### config.mk
export PLATFORM = asap7
export DESIGN_NAME = sync_updown_counter_n
export DESIGN_NICKNAME = d
export VERILOG_FILES = /design/src/rtl/sync_updown_counter_n.sv
export SDC_FILE = /design/constraint.sdc
export NUM_CORES = 1
export LEC_CHECK = 0
export BUFFER_PORTS_ARGS = -buffer_cell BUFx4_ASAP7_75t_R
export CAP_MARGIN = 5
export CORE_AREA = 1.2 1.2 5.3 5.5
export CORNER = TC
export DETAILED_ROUTE_END_ITERATION = 10
export DIE_AREA = 0 0 6.5 6.7
export GPL_TIMING_DRIVEN = 0
export SETUP_SLACK_MARGIN = 5.0
export SLEW_MARGIN = 20
export SYNTH_ARGS = -nofsm -noshare
export SYNTH_HDL_FRONTEND = slang
export SYNTH_SLANG_ARGS = --single-unit
### constraint.sdc
# times in ps, capacitances in fF
create_clock -name clk -period 450 [get_ports clk]
set_input_delay 90 -clock clk [delete_from_list [all_inputs] [get_ports clk]]
set_output_delay 90 -clock clk [all_outputs]
set_load 5 [all_outputs]
### src/rtl/sync_updown_counter_n.sv
// Parametrised synchronous up/down counter with load, wrap/saturate,
// terminal-count and wrap-event flags; cascadable via tc -> en.
//
// Ports:
//   clk   in  1      rising-edge clock
//   clr   in  1      asynchronous reset, active-high (q=0, wrap=0)
//   en    in  1      count enable (0 = hold)
//   m     in  1      direction: 0 = up, 1 = down
//   load  in  1      synchronous parallel load of d (clamped to MODULUS-1)
//   d     in  WIDTH  load value
//   q     out WIDTH  registered count, always in 0..MODULUS-1
//   tc    out 1      combinational terminal count, feeds next stage en
//   wrap  out 1      registered pulse: the last edge hit a range end
module sync_updown_counter_n #(
  parameter int WIDTH    = 3,
  parameter int MODULUS  = 8,
  parameter int SATURATE = 0
) (
  input  logic             clk,
  input  logic             clr,
  input  logic             en,
  input  logic             m,
  input  logic             load,
  input  logic [WIDTH-1:0] d,
  output logic [WIDTH-1:0] q,
  output logic             tc,
  output logic             wrap
);

  if (WIDTH < 1 || MODULUS < 2 || MODULUS > (2 ** WIDTH)) begin : g_bad_cfg
    $error("sync_updown_counter_n: illegal WIDTH/MODULUS");
  end

  localparam logic [WIDTH-1:0] MAX   = WIDTH'(MODULUS - 1);
  localparam logic [WIDTH:0]   MOD_X = (WIDTH + 1)'(MODULUS);
  localparam bit               SAT   = (SATURATE != 0);

  logic [WIDTH-1:0] cnt_q, cnt_d;
  logic             wrap_q, wrap_d;
  logic             at_end;

  // Range end in the current direction: top when counting up,
  // zero when counting down.
  assign at_end = m ? (cnt_q == '0) : (cnt_q == MAX);

  always_comb begin
    cnt_d  = cnt_q;
    wrap_d = 1'b0;
    if (load) begin
      // Out-of-range load values clamp so q never leaves 0..MODULUS-1.
      if ({1'b0, d} >= MOD_X) begin
        cnt_d = MAX;
      end else begin
        cnt_d = d;
      end
    end else if (en) begin
      wrap_d = at_end;
      if (at_end) begin
        if (!SAT) begin
          cnt_d = m ? MAX : '0;
        end
      end else begin
        cnt_d = m ? (cnt_q - 1'b1) : (cnt_q + 1'b1);
      end
    end
  end

  always_ff @(posedge clk or posedge clr) begin
    if (clr) begin
      cnt_q  <= '0;
      wrap_q <= 1'b0;
    end else begin
      cnt_q  <= cnt_d;
      wrap_q <= wrap_d;
    end
  end

  assign q    = cnt_q;
  assign wrap = wrap_q;
  assign tc   = en & ~load & at_end;

endmodule

### asap7_excerpts/config.mk
# Some lines of asap7/config.mk
# A value set with ?= is a default, which the design's own settings replace.
export DONT_USE_CELLS          = *x1p*_ASAP7* *xp*_ASAP7*
export DONT_USE_CELLS          += SDF* ICG*
export PLACE_DENSITY ?= 0.60
export MIN_ROUTING_LAYER       ?= M2
export MIN_CLK_ROUTING_LAYER   ?= M4
export MAX_ROUTING_LAYER       ?= M7
### asap7_excerpts/tech.lef
# Some lines of asap7/lef/asap7_tech_1x_201209.lef
LAYER M2
  TYPE ROUTING ;
  DIRECTION HORIZONTAL ;
  WIDTH 0.018 ;
  PITCH 0.045 0.036 ;
END M2
LAYER M3
  TYPE ROUTING ;
  DIRECTION VERTICAL ;
  PITCH 0.036 ;
  WIDTH 0.018 ;
END M3
LAYER M4
  TYPE ROUTING ;
  DIRECTION HORIZONTAL ;
  PITCH 0.048 ;
  WIDTH 0.024 ;
END M4
LAYER M5
  TYPE ROUTING ;
  DIRECTION VERTICAL ;
  PITCH 0.048 ;
  WIDTH 0.024 ;
END M5
LAYER M6
  TYPE ROUTING ;
  DIRECTION HORIZONTAL ;
  PITCH 0.064 ;
  WIDTH 0.032 ;
END M6
LAYER M7
  TYPE ROUTING ;
  DIRECTION VERTICAL ;
  PITCH 0.064 ;
  WIDTH 0.032 ;
  TYPE ROUTING ;
  DIRECTION VERTICAL ;
END M7
# Some lines of asap7/lef/asap7sc7p5t_28_R_1x_220121a.lef
SITE asap7sc7p5t
  CLASS CORE ;
  SIZE 0.054 BY 0.270 ;
END asap7sc7p5t
### asap7_excerpts/setRC.tcl
# Some lines of asap7/setRC.tcl
# kohm/um and fF/um, for estimates until the routed wires are extracted.
set_layer_rc -layer M2 -resistance 4.62311E-02 -capacitance 1.84542E-01
set_layer_rc -layer M3 -resistance 3.63251E-02 -capacitance 1.53955E-01
set_layer_rc -layer M4 -resistance 2.03083E-02 -capacitance 1.89434E-01
set_layer_rc -layer M5 -resistance 1.93005E-02 -capacitance 1.71593E-01
set_layer_rc -layer M6 -resistance 1.18619E-02 -capacitance 1.76146E-01
set_layer_rc -layer M7 -resistance 1.25311E-02 -capacitance 1.47030E-01
set_wire_rc -signal -resistance 3.23151E-02 -capacitance 1.73323E-01
set_wire_rc -clock -resistance 5.13971E-02 -capacitance 1.44549E-01
### asap7_excerpts/cells.lib
/* An excerpt, not the whole library; the values are those that the flow read. Cells: for some kinds
   of gate, the type with the most total area after synthesis (run 1). Some cells of the worst setup
   path after synthesis (run 1) are included. Some of that path's arcs have their delay table, with
   only the index points near the path's slews and loads. All files have the units and conditions of
   the first. Other cells, attributes and tables are omitted. */
/* asap7/lib/NLDM/asap7sc7p5t_AO_RVT_TT_nldm_211120.lib.gz */
library (asap7sc7p5t_AO_RVT_TT_nldm_211120) {
  delay_model : table_lookup;
  capacitive_load_unit (1,ff);
  leakage_power_unit : "1pW";
  time_unit : "1ps";
  voltage_unit : "1V";
  nom_temperature : 25;
  nom_voltage : 0.7;
  operating_conditions (PVT_0P7V_25C) {
    process : 1;
    temperature : 25;
    voltage : 0.7;
  }
  cell (AOI221x1_ASAP7_75t_R) {
    area : 0.20412;
    leakage_power () {
      value : 109.734;
    }
    pin (Y) {
      direction : output;
      function : "(!A1 * !B1 * !C) + (!A1 * !B2 * !C) + (!A2 * !B1 * !C) + (!A2 * !B2 * !C)";
      max_capacitance : 46.08;
    }
    pin (A1) {
      direction : input;
      capacitance : 0.882277;
    }
    pin (A2) {
      direction : input;
      capacitance : 0.835462;
    }
    pin (B1) {
      direction : input;
      capacitance : 0.88196;
    }
    pin (B2) {
      direction : input;
      capacitance : 0.841105;
    }
    pin (C) {
      direction : input;
      capacitance : 0.869254;
    }
  }
}
/* asap7/lib/NLDM/asap7sc7p5t_INVBUF_RVT_TT_nldm_220122.lib.gz */
library (asap7sc7p5t_INVBUF_RVT_TT_nldm_211120) {
  lu_table_template (delay_template_7x7_x1) {
    variable_1 : input_net_transition;
    variable_2 : total_output_net_capacitance;
  }
  cell (INVx1_ASAP7_75t_R) {
    area : 0.04374;
    leakage_power () {
      value : 51.1588;
    }
    pin (Y) {
      direction : output;
      function : "!A";
      max_capacitance : 46.08;
      timing () {
        related_pin : "A";
        timing_sense : negative_unate;
        timing_type : combinational;
        cell_rise (delay_template_7x7_x1) {
          index_1 ("10, 20");
          index_2 ("0.72, 1.44, 2.88");
          values ( \
            "8.69936, 11.6159, 17.3129", \
            "11.5932, 15.2686, 21.1646" \
          );
        }
      }
    }
    pin (A) {
      direction : input;
      capacitance : 0.619928;
    }
  }
}
/* asap7/lib/NLDM/asap7sc7p5t_OA_RVT_TT_nldm_211120.lib.gz */
library (asap7sc7p5t_OA_RVT_TT_nldm_211120) {
  lu_table_template (delay_template_7x7_x1) {
    variable_1 : input_net_transition;
    variable_2 : total_output_net_capacitance;
  }
  cell (OA211x2_ASAP7_75t_R) {
    area : 0.11664;
    pin (Y) {
      direction : output;
      function : "(A1 * B * C) + (A2 * B * C)";
      max_capacitance : 92.16;
      timing () {
        related_pin : "A2";
        timing_sense : positive_unate;
        timing_type : combinational;
        cell_rise (delay_template_7x7_x1) {
          index_1 ("5, 10");
          index_2 ("2.88, 5.76");
          values ( \
            "29.7488, 36.6536", \
            "31.0814, 37.9788" \
          );
        }
      }
    }
    pin (A1) {
      direction : input;
      capacitance : 0.488092;
    }
    pin (A2) {
      direction : input;
      capacitance : 0.516908;
    }
    pin (B) {
      direction : input;
      capacitance : 0.393812;
    }
    pin (C) {
      direction : input;
      capacitance : 0.404454;
    }
  }
}
/* asap7/lib/NLDM/asap7sc7p5t_SEQ_RVT_TT_nldm_220123.lib */
library (asap7sc7p5t_SEQ_RVT_TT_nldm_220123) {
  cell (DFFASRHQNx1_ASAP7_75t_R) {
    area : 0.37908;
    leakage_power () {
      value : 288.555;
    }
    pin (QN) {
      direction : output;
      function : "IQN";
      max_capacitance : 46.08;
    }
    pin (CLK) {
      direction : input;
      capacitance : 0.462899;
    }
    pin (D) {
      direction : input;
      capacitance : 0.561679;
    }
    pin (RESETN) {
      direction : input;
      capacitance : 0.73979;
    }
    pin (SETN) {
      direction : input;
      capacitance : 1.07945;
    }
    ff (IQN,IQNN) {
      clear : "!SETN";
      clocked_on : "CLK";
      next_state : "!D";
      preset : "!RESETN";
    }
  }
}
/* asap7/lib/NLDM/asap7sc7p5t_SIMPLE_RVT_TT_nldm_211120.lib.gz */
library (asap7sc7p5t_SIMPLE_RVT_TT_nldm_211120) {
  lu_table_template (delay_template_7x7_x1) {
    variable_1 : input_net_transition;
    variable_2 : total_output_net_capacitance;
  }
  cell (AND2x2_ASAP7_75t_R) {
    area : 0.08748;
    leakage_power () {
      value : 149.786;
    }
    pin (Y) {
      direction : output;
      function : "(A * B)";
      max_capacitance : 92.16;
    }
    pin (A) {
      direction : input;
      capacitance : 0.483326;
    }
    pin (B) {
      direction : input;
      capacitance : 0.526322;
    }
  }
  cell (OR4x2_ASAP7_75t_R) {
    area : 0.11664;
    pin (Y) {
      direction : output;
      function : "(A) + (B) + (C) + (D)";
      max_capacitance : 92.16;
      timing () {
        related_pin : "C";
        timing_sense : positive_unate;
        timing_type : combinational;
        cell_fall (delay_template_7x7_x1) {
          index_1 ("5, 10");
          index_2 ("1.44, 2.88, 5.76");
          values ( \
            "44.7413, 49.4494, 56.8779", \
            "45.8461, 50.5605, 57.9563" \
          );
        }
      }
    }
    pin (A) {
      direction : input;
      capacitance : 0.594252;
    }
    pin (B) {
      direction : input;
      capacitance : 0.551577;
    }
    pin (C) {
      direction : input;
      capacitance : 0.548324;
    }
    pin (D) {
      direction : input;
      capacitance : 0.565738;
    }
  }
}
After elaboration in Yosys (flattened, before gate mapping) --
Cells that the tools add are included.
Storage, ports and cells: bits in registers 4
Cells by class: add/sub/neg operators 2, equality and inequality tests 1, muxes and demuxes 8, bitwise gates (word level) 3, reduce and logical (&&, ||, !) cells 2
Operators with widths (number):
- 3-bit two-way mux | 5
- 3-bit by 1-bit adder with 3-bit output (second input constant) | 1
- 3-bit == test (second input constant) | 1
- 3-bit zero test | 1
- 1-bit two-way mux | 3
- 3-bit by 1-bit subtractor with 3-bit output (second input constant) | 1
- 1-bit AND | 2
- 2-bit nonzero test | 1
- 1-bit NOT | 1

Depth between registers and ports, before layout --
Gate-level depths: netlist (run 1).
word-level depth 5, mapped depth 4, gate-level depth less buffers 3

Worst setup path before layout (run 1) --
OpenSTA, ideal clock, no wires.
path type input-to-output, from in m, to out tc, data arrival time 177.3 ps, required time 360.0 ps, path slack 182.7 ps, stages 3, path buffers 0, cells stage by stage OR4x2 > INVx1 > OA211x2
On the way: word-level cells in the longest chain between the ends 2
RTL lines:
- from (decl) | line 22 | input logic m,
- 1-bit two-way mux | line 44 | assign at_end = m ? (cnt_q == '0) : (cnt_q == MAX);
- 1-bit AND | line 80 | assign tc = en & ~load & at_end;
- to (decl) | line 26 | output logic tc,
Every way passes these cells.

Worst setup path in the final report (run 1) --
from reg cnt_q[1] (netlist: q[1]), to out tc
On the way: word-level cells in the longest chain between the ends 3, elaborated cells between the ends (all ways) 4
RTL lines:
- from (decl) | line 38 | logic [WIDTH-1:0] cnt_q, cnt_d;
- from (signal assigned) | line 73 | cnt_q <= cnt_d;
- 3-bit == test or 3-bit zero test (tied branches) | line 44
- 1-bit two-way mux * | line 44
- 1-bit AND * | line 80
Mark *: on every way between the ends. The rest lies on a longest branch, timed or not.

Use of the excerpt's cells after synthesis (run 1) --
Instances and area:
- DFFASRHQNx1 | number 4, area of all instances 1.516 µm²
- INVx1 | number 10, area of all instances 0.437 µm²
- AOI221x1 | number 2, area of all instances 0.408 µm²
- AND2x2 | number 3, area of all instances 0.262 µm²
- OA211x2 | number 1, area of all instances 0.117 µm²
- OR4x2 | number 1, area of all instances 0.117 µm²
- types not in the excerpt (12) | number 13, area of all instances 1.516 µm²
- total | number 34, area of all instances 4.374 µm²

Cell delays on the worst setup path before layout (run 1) --
OpenSTA, ideal clock, no wires.
Launch: path type input-to-output, arrival at the input port 90.0 ps
Arcs:
- OR4x2 | pins C -> Y, edge in and out fall -> fall, input slew 0.0 ps, fanout 1, load 0.62 fF, cell delay 41.0 ps, arrival at the output 131.0 ps
- INVx1 | pins A -> Y, edge in and out fall -> rise, input slew 14.2 ps, fanout 1, load 0.52 fF, cell delay 9.0 ps, arrival at the output 140.0 ps
- OA211x2 | pins A2 -> Y, edge in and out rise -> rise, input slew 9.4 ps, fanout 2, load 5.56 fF, cell delay 37.3 ps, arrival at the output 177.3 ps
At the end point: data arrival time 177.3 ps, required time 360.0 ps, path slack 182.7 ps

==> impl_metrics.toml, run 1 <==
[setup_path]
required_ps = 360
critPathArrivalTime_ps = 229
end_kind = "primary output"
crit_family = "flip-flops"
path_class = "reg -> out"
cpPeakStageDelay_ps = 77
crit_buf_inv = 2
path_cells = "OR4x2 -> INVx1 -> OA211x2 -> BUFx4"
startpoint_type = "flop"
worst_path_max_delay_cell = "DFFASRHQNx1"
cp_max_fo = 6

[clock_network]
cts_max_level = 1
clk_root_buffer_cell = "BUFx2"
path_clk_slew_ps = 9
cts_hold_buf = 0
cts_resized = 0
clock_path_buffers = 2
cts_setup_buffers = 0
clk_latency_ps = 34
clock_sinks = 4
cts_tree = "built"
cts_buffers = 3

[logic_synthesis]
yosys_warnings = 1
yosys.area_share.simple = 0.2333
ys_seq_area_frac = 0.3467
ys_types = 18
synth-compound-area-share = 0.2000
ys_ff_latch = 4
syn_area_per_cell_um2 = 0.1286
synth_comb_area_leader = "simple AND/OR/NAND/NOR gates"
synth-xor-area-share = 0.07667
syn-cell-area_um2 = 4.374
syn_inst = 34
synthAdderAreaFrac = 0

[timing]
layout_min_cycle_time_ps = 319.1
period_share = 0.7091
rsz0062_at_grt = "no"
clock_skew_ps = 1.021
max_slew.worst_pin.slew_ps = 58.49
hold_viol_final = 0
slew_violations = 0
tns_ps = 0
relSlewSlack = 0.8172
setup_violations = 0
hold_ws_ps = 66.80
fmax_mhz = 3134

[finish]
multi_input_area_um2 = 2.231
antennaDiodeCount = 0
final_nets = 62
drive_above_1_share = 0.4615
area_delta_synth_final_pct = 56.00
final_area_um2 = 6.823
nFillCells = 100
final-instance-count-excl-fill = 82
seqCellArea_um2 = 1.516

[global_routing]
grt_pass1_wl_um = 137
first_global_vias = 364
grt_max_degree = 8
track_usage = 0.02668
grt_overflow_total = 0

[drt]
detail_route.wl_per_cell_um = 0.9024
ant_nets = 0
dr.pass1.iters = 2
routed.top_layer = "M5"
vias = 331
wl_m3_um = 31
vias_per_cell = 4.037
drc = 0
wirelength_m2_um = 28
totalWireLength_um = 74
routed-wl-m4_um = 7
drtIter0Drc = 4

[pwr]
p_int_mw = 0.02362
p_sw_frac = 0.3427
power_density_nw_per_um2 = 5269
p_sw_mw = 0.01232
ir_worst_vdd_v = 0.001008
clkPwrFrac = 0.297
power.total_mw = 0.03595
pwr-share-seq = 0.306
comb_power_share = 0.397
leakagePower_nw = 4.672

[placement]
postPlaceCellArea_um2 = 6.605
placement.io_buffers = 12
place_hpwl_um = 67.70
place_inst = 79
gp_congestion = 0.4481

[die]
chipHeight_um = 6.700
dieArea_um2 = 43.55
die_w_um = 6.500
rows = 15
initial_core_util = 0.2667
core_area_um2 = 16.40
pin_count = 13

[flow_run]
drv_cap = 0

[status]
run_status = "complete, no violations"

[min_path]
hp-class = "in -> async"
## layout make-up
class                      instances  area share
multi-input combinational         18      0.3269
buffer                             1     0.02137
tap                               30      0.1282
timing repair buffer              12      0.1795
sequential                         4      0.2222
inverter                          10     0.06410
tie                                4     0.02564
clock buffer                       3     0.03205
## power by group through the flow
stage | sequential (mW) | combinational (mW) | clock (mW)
floorplan | 0.0110 | 0.00964 | 0
global placement | 0.0112 | 0.0143 | 0
detailed placement | 0.0112 | 0.0144 | 0
CTS | 0.0111 | 0.0144 | 0.0109
global route | 0.0112 | 0.0151 | 0.0118
finish | 0.0110 | 0.0143 | 0.0107
## stage by stage
stage / setup slack [ps] / util
2_1_floorplan: 182.7 / -
3_3_place_gp: 131.9 / 0.4027
3_5_place_dp: 131.4 / 0.4027
4_1_cts: 129.2 / 0.4160
5_1_grt: 121.1 / 0.4160
6_report: 130.9 / 0.4160
## Yosys cell counts
library cell / n / area share
NAND2x1: 1 / 0.020
TIEHIx1: 1 / 0.010
AND2x2: 3 / 0.060
INVx1: 10 / 0.10
AND4x2: 1 / 0.027
OA211x2: 1 / 0.027
AND4x1: 1 / 0.023
NAND3x1: 1 / 0.037
OR4x2: 1 / 0.027
OR2x2: 1 / 0.020
XNOR2x1: 1 / 0.040
AOI211x1: 1 / 0.040
DFFASRHQNx1: 4 / 0.35
AOI221x1: 2 / 0.093
OR3x1: 1 / 0.020
BUFx6f: 1 / 0.033
XNOR2x2: 1 / 0.037
AO21x1: 2 / 0.040
## registers in the layout, summed over array words and instances (netlist names)
register and count:
q 3, wrap 1
## path summary, 6_finish.rpt
check | startpoint | endpoint | slack [ps] | cells past startpoint
max | q[1] | tc | 131 | 4
min | clr | wrap | 67 | 2
max reg2reg | q[1] | wrap | 266 | 3
min reg2reg | q[2] | q[2] | 92 | 2
max in group asynchronous | clr | q[1] | 371 | 2
min in group clk | load | q[1] | 83 | 2
## per-layer routing
layer	track usage	vias to the layer above
M2	0.04553	166
M1	-	141
M6	0	0
M7	0	-
M5	0.03189	0
M3	0.04345	16
M4	0.01455	8
## cells by family (layout without fill, tap and decap cells)
group	count (synthesis)	count (layout)
buffers and inverters	11	26
and+or+nand+nor	10	10
AOI/OAI and AO/OA	6	6
DFF	4	4
xor gates and xnor gates	2	2
other	1	4
## placed cells by master, fill, tap and decap left out
master	count
AND4x2	1
XNOR2x1	1
NAND2x1	1
OA211x2	1
TIEHIx1	4
AOI221x1	2
AO21x1	2
BUFx4	12
OR3x1	1
INVx1	10
DFFASRHQNx1	4
AND2x2	3
AOI211x1	1
BUFx2	3
NAND3x1	1
OR4x2	1
BUFx6f	1
OR2x2	1
AND4x1	1
XNOR2x2	1
(Power assumes the default switching activity.)
==> inputs of run 2 (changes only) <==
- clock period: 450 -> 260 ps (I/O delays scaled with it)
==> impl_metrics.toml, run 2 (synthesized netlist as in run 1, its figures left out) <==
[clock_network]
clk_latency_ps = 34
cts_max_level = 1
cts_buffers = 3
cts_tree = "built"
clock_path_buffers = 2
clk_root_buffer_cell = "BUFx2"
clock_sinks = 4
path_clk_slew_ps = 9

[global_routing]
grt_overflow_total = 0
grt_max_degree = 6
first_global_vias = 369
grt_pass1_wl_um = 152
track_usage = 0.02976

[pwr]
power_density_nw_per_um2 = 9137
p_int_mw = 0.04593
power.total_mw = 0.06887
leakagePower_nw = 5.752
p_sw_mw = 0.02293
comb_power_share = 0.459
clkPwrFrac = 0.269
ir_worst_vdd_v = 0.001698
pwr-share-seq = 0.272
p_sw_frac = 0.3330

[timing]
period_share = 1.029
max_slew.worst_pin.slew_ps = 46.31
slew_violations = 0
fmax_mhz = 3737
clock_skew_ps = 1.066
setup_violations = 1
layout_setup_ws_ps = -7.590
layout_min_cycle_time_ps = 267.6
rsz0062_at_grt = "yes"
relSlewSlack = 0.8553
hold_viol_final = 0

[setup_path]
end_kind = "primary output"
crit_start = "q[0]"
startpoint_type = "flop"
crit_family = "flip-flops"
regToRegStartpoint = "q[1]"
timing.critical_path.mode_cell = "BUFx6f"
path_class = "reg -> out"
cpPeakStageDelay_ps = 58
cp_max_fo = 2
crit_buf_inv = 3
worst_path_max_delay_cell = "DFFASRHQNx1"
required_ps = 208
critPathArrivalTime_ps = 216
path_cells = "BUFx6f -> OR4x2 -> INVx1 -> OA211x2 -> BUFx6f"

[finish]
area_delta_synth_final_pct = 72.33
drive_above_1_share = 0.5254
seqCellArea_um2 = 1.516
nFillCells = 102
layout_common_cells = "11 x BUFx4, 10 x INVx1, 6 x BUFx3"
final_area_um2 = 7.538
antennaDiodeCount = 0
layout_commonest_cell = "BUFx4"
final_nets = 69
multi_input_area_um2 = 2.231
largest_reg_flops = 3

[placement]
place_hpwl_um = 67.70
postPlaceCellArea_um2 = 6.605
gp_congestion = 0.4481
placement.io_buffers = 12

[drt]
detail_route.wl_per_cell_um = 0.9888
totalWireLength_um = 88
ant_nets = 0
drtIter0Drc = 1
vias = 369
routed-wl-m4_um = 6
wl_m3_um = 37
wirelength_m2_um = 37
drc = 0
dr.pass1.iters = 2
vias_per_cell = 4.146

[die]
initial_core_util = 0.2667
pin_count = 13
rows = 15
chipHeight_um = 6.700
die_w_um = 6.500
core_area_um2 = 16.40
dieArea_um2 = 43.55

[min_path]
hp-class = "in -> async"

[flow_run]
drv_cap = 0

[status]
violations = "setup timing"
run_status = "finished, violations left"
==> run 2: cell types whose count changed in the layout (fill, tap and decap cells not counted) <==
cell | before | now
BUFx4 | 12 | 11
BUFx6f | 1 | 3
BUFx3 | 0 | 6
==> run 2: area by class of cell <==
| class | instances | share of cell area |
|---|---|---|
| Timing Repair Buffer | 19 | 0.2573 |
| Clock buffer | 3 | 0.02901 |
| Tie cell | 4 | 0.02321 |
| Inverter | 10 | 0.05803 |
| Sequential cell | 4 | 0.2012 |
| Multi-Input combinational cell | 18 | 0.2959 |
| Tap cell | 30 | 0.1161 |
| Buffer | 1 | 0.01934 |
==> run 2: power groups by stage <==
stage	combinational [mW]	sequential [mW]	clock, mW
5_1_grt	0.0333	0.0190	0.0205
3_5_place_dp	0.0249	0.0194	0
3_3_place_gp	0.0248	0.0194	0
4_1_cts	0.0299	0.0188	0.0188
2_1_floorplan	0.0167	0.0190	0
6_report	0.0316	0.0188	0.0185
==> run 2: worst paths after layout <==
check	endpoint	slack, ps	depth (start not counted)
worst min register to register	q[1]	90	2
worst max register to register	q[2]	51	5
max in group asynchronous	q[1]	219	2
worst min-delay path	q[0]	29	2
worst max-delay path	tc	-8	5
min in group clk	q[1]	45	2
==> run 2: repair_timing <==
item                                    in CTS  in global routing
endpoints found under the hold margin        0                  0
setup buffers                                5                  2
hold buffers                                 0                  0
gates resized for setup                      2                  0
pin swaps                                    1                  1
endpoints found under the setup margin       1                  1
==> run 2: metal layers <==
metal | share of wire | track usage | up-vias
M7 | 0 | 0 | -
M6 | 0 | 0 | 0
M5 | 0.080 | 0.03189 | 0
M4 | 0.068 | 0.01164 | 8
M3 | 0.42 | 0.04649 | 18
M2 | 0.42 | 0.06014 | 189
M1 | - | - | 154
==> run 2: worst register-to-register path, delay by kind of cell, from the launching register on <==
kind	cells	stage delay [ps]
DFF	1	71
buffers and inverters	2	47
and+or+nand+nor	1	31
AOI/OAI and AO/OA	2	38
==> run 2: through the flow <==
step	setup WS [ps]	hold WS, ps	TNS, ps	utilization	std cells
after floorplan	39.93	39.45	0	-	37
after detailed placement	15.00	65.44	0	0.4027	79
after global routing	-15.64	28.73	-15.64	0.4596	89
final	-7.590	28.91	-7.590	0.4596	89
after CTS	-7.835	29.07	-7.835	0.4489	87
after global placement	15.06	65.47	0	0.4027	79
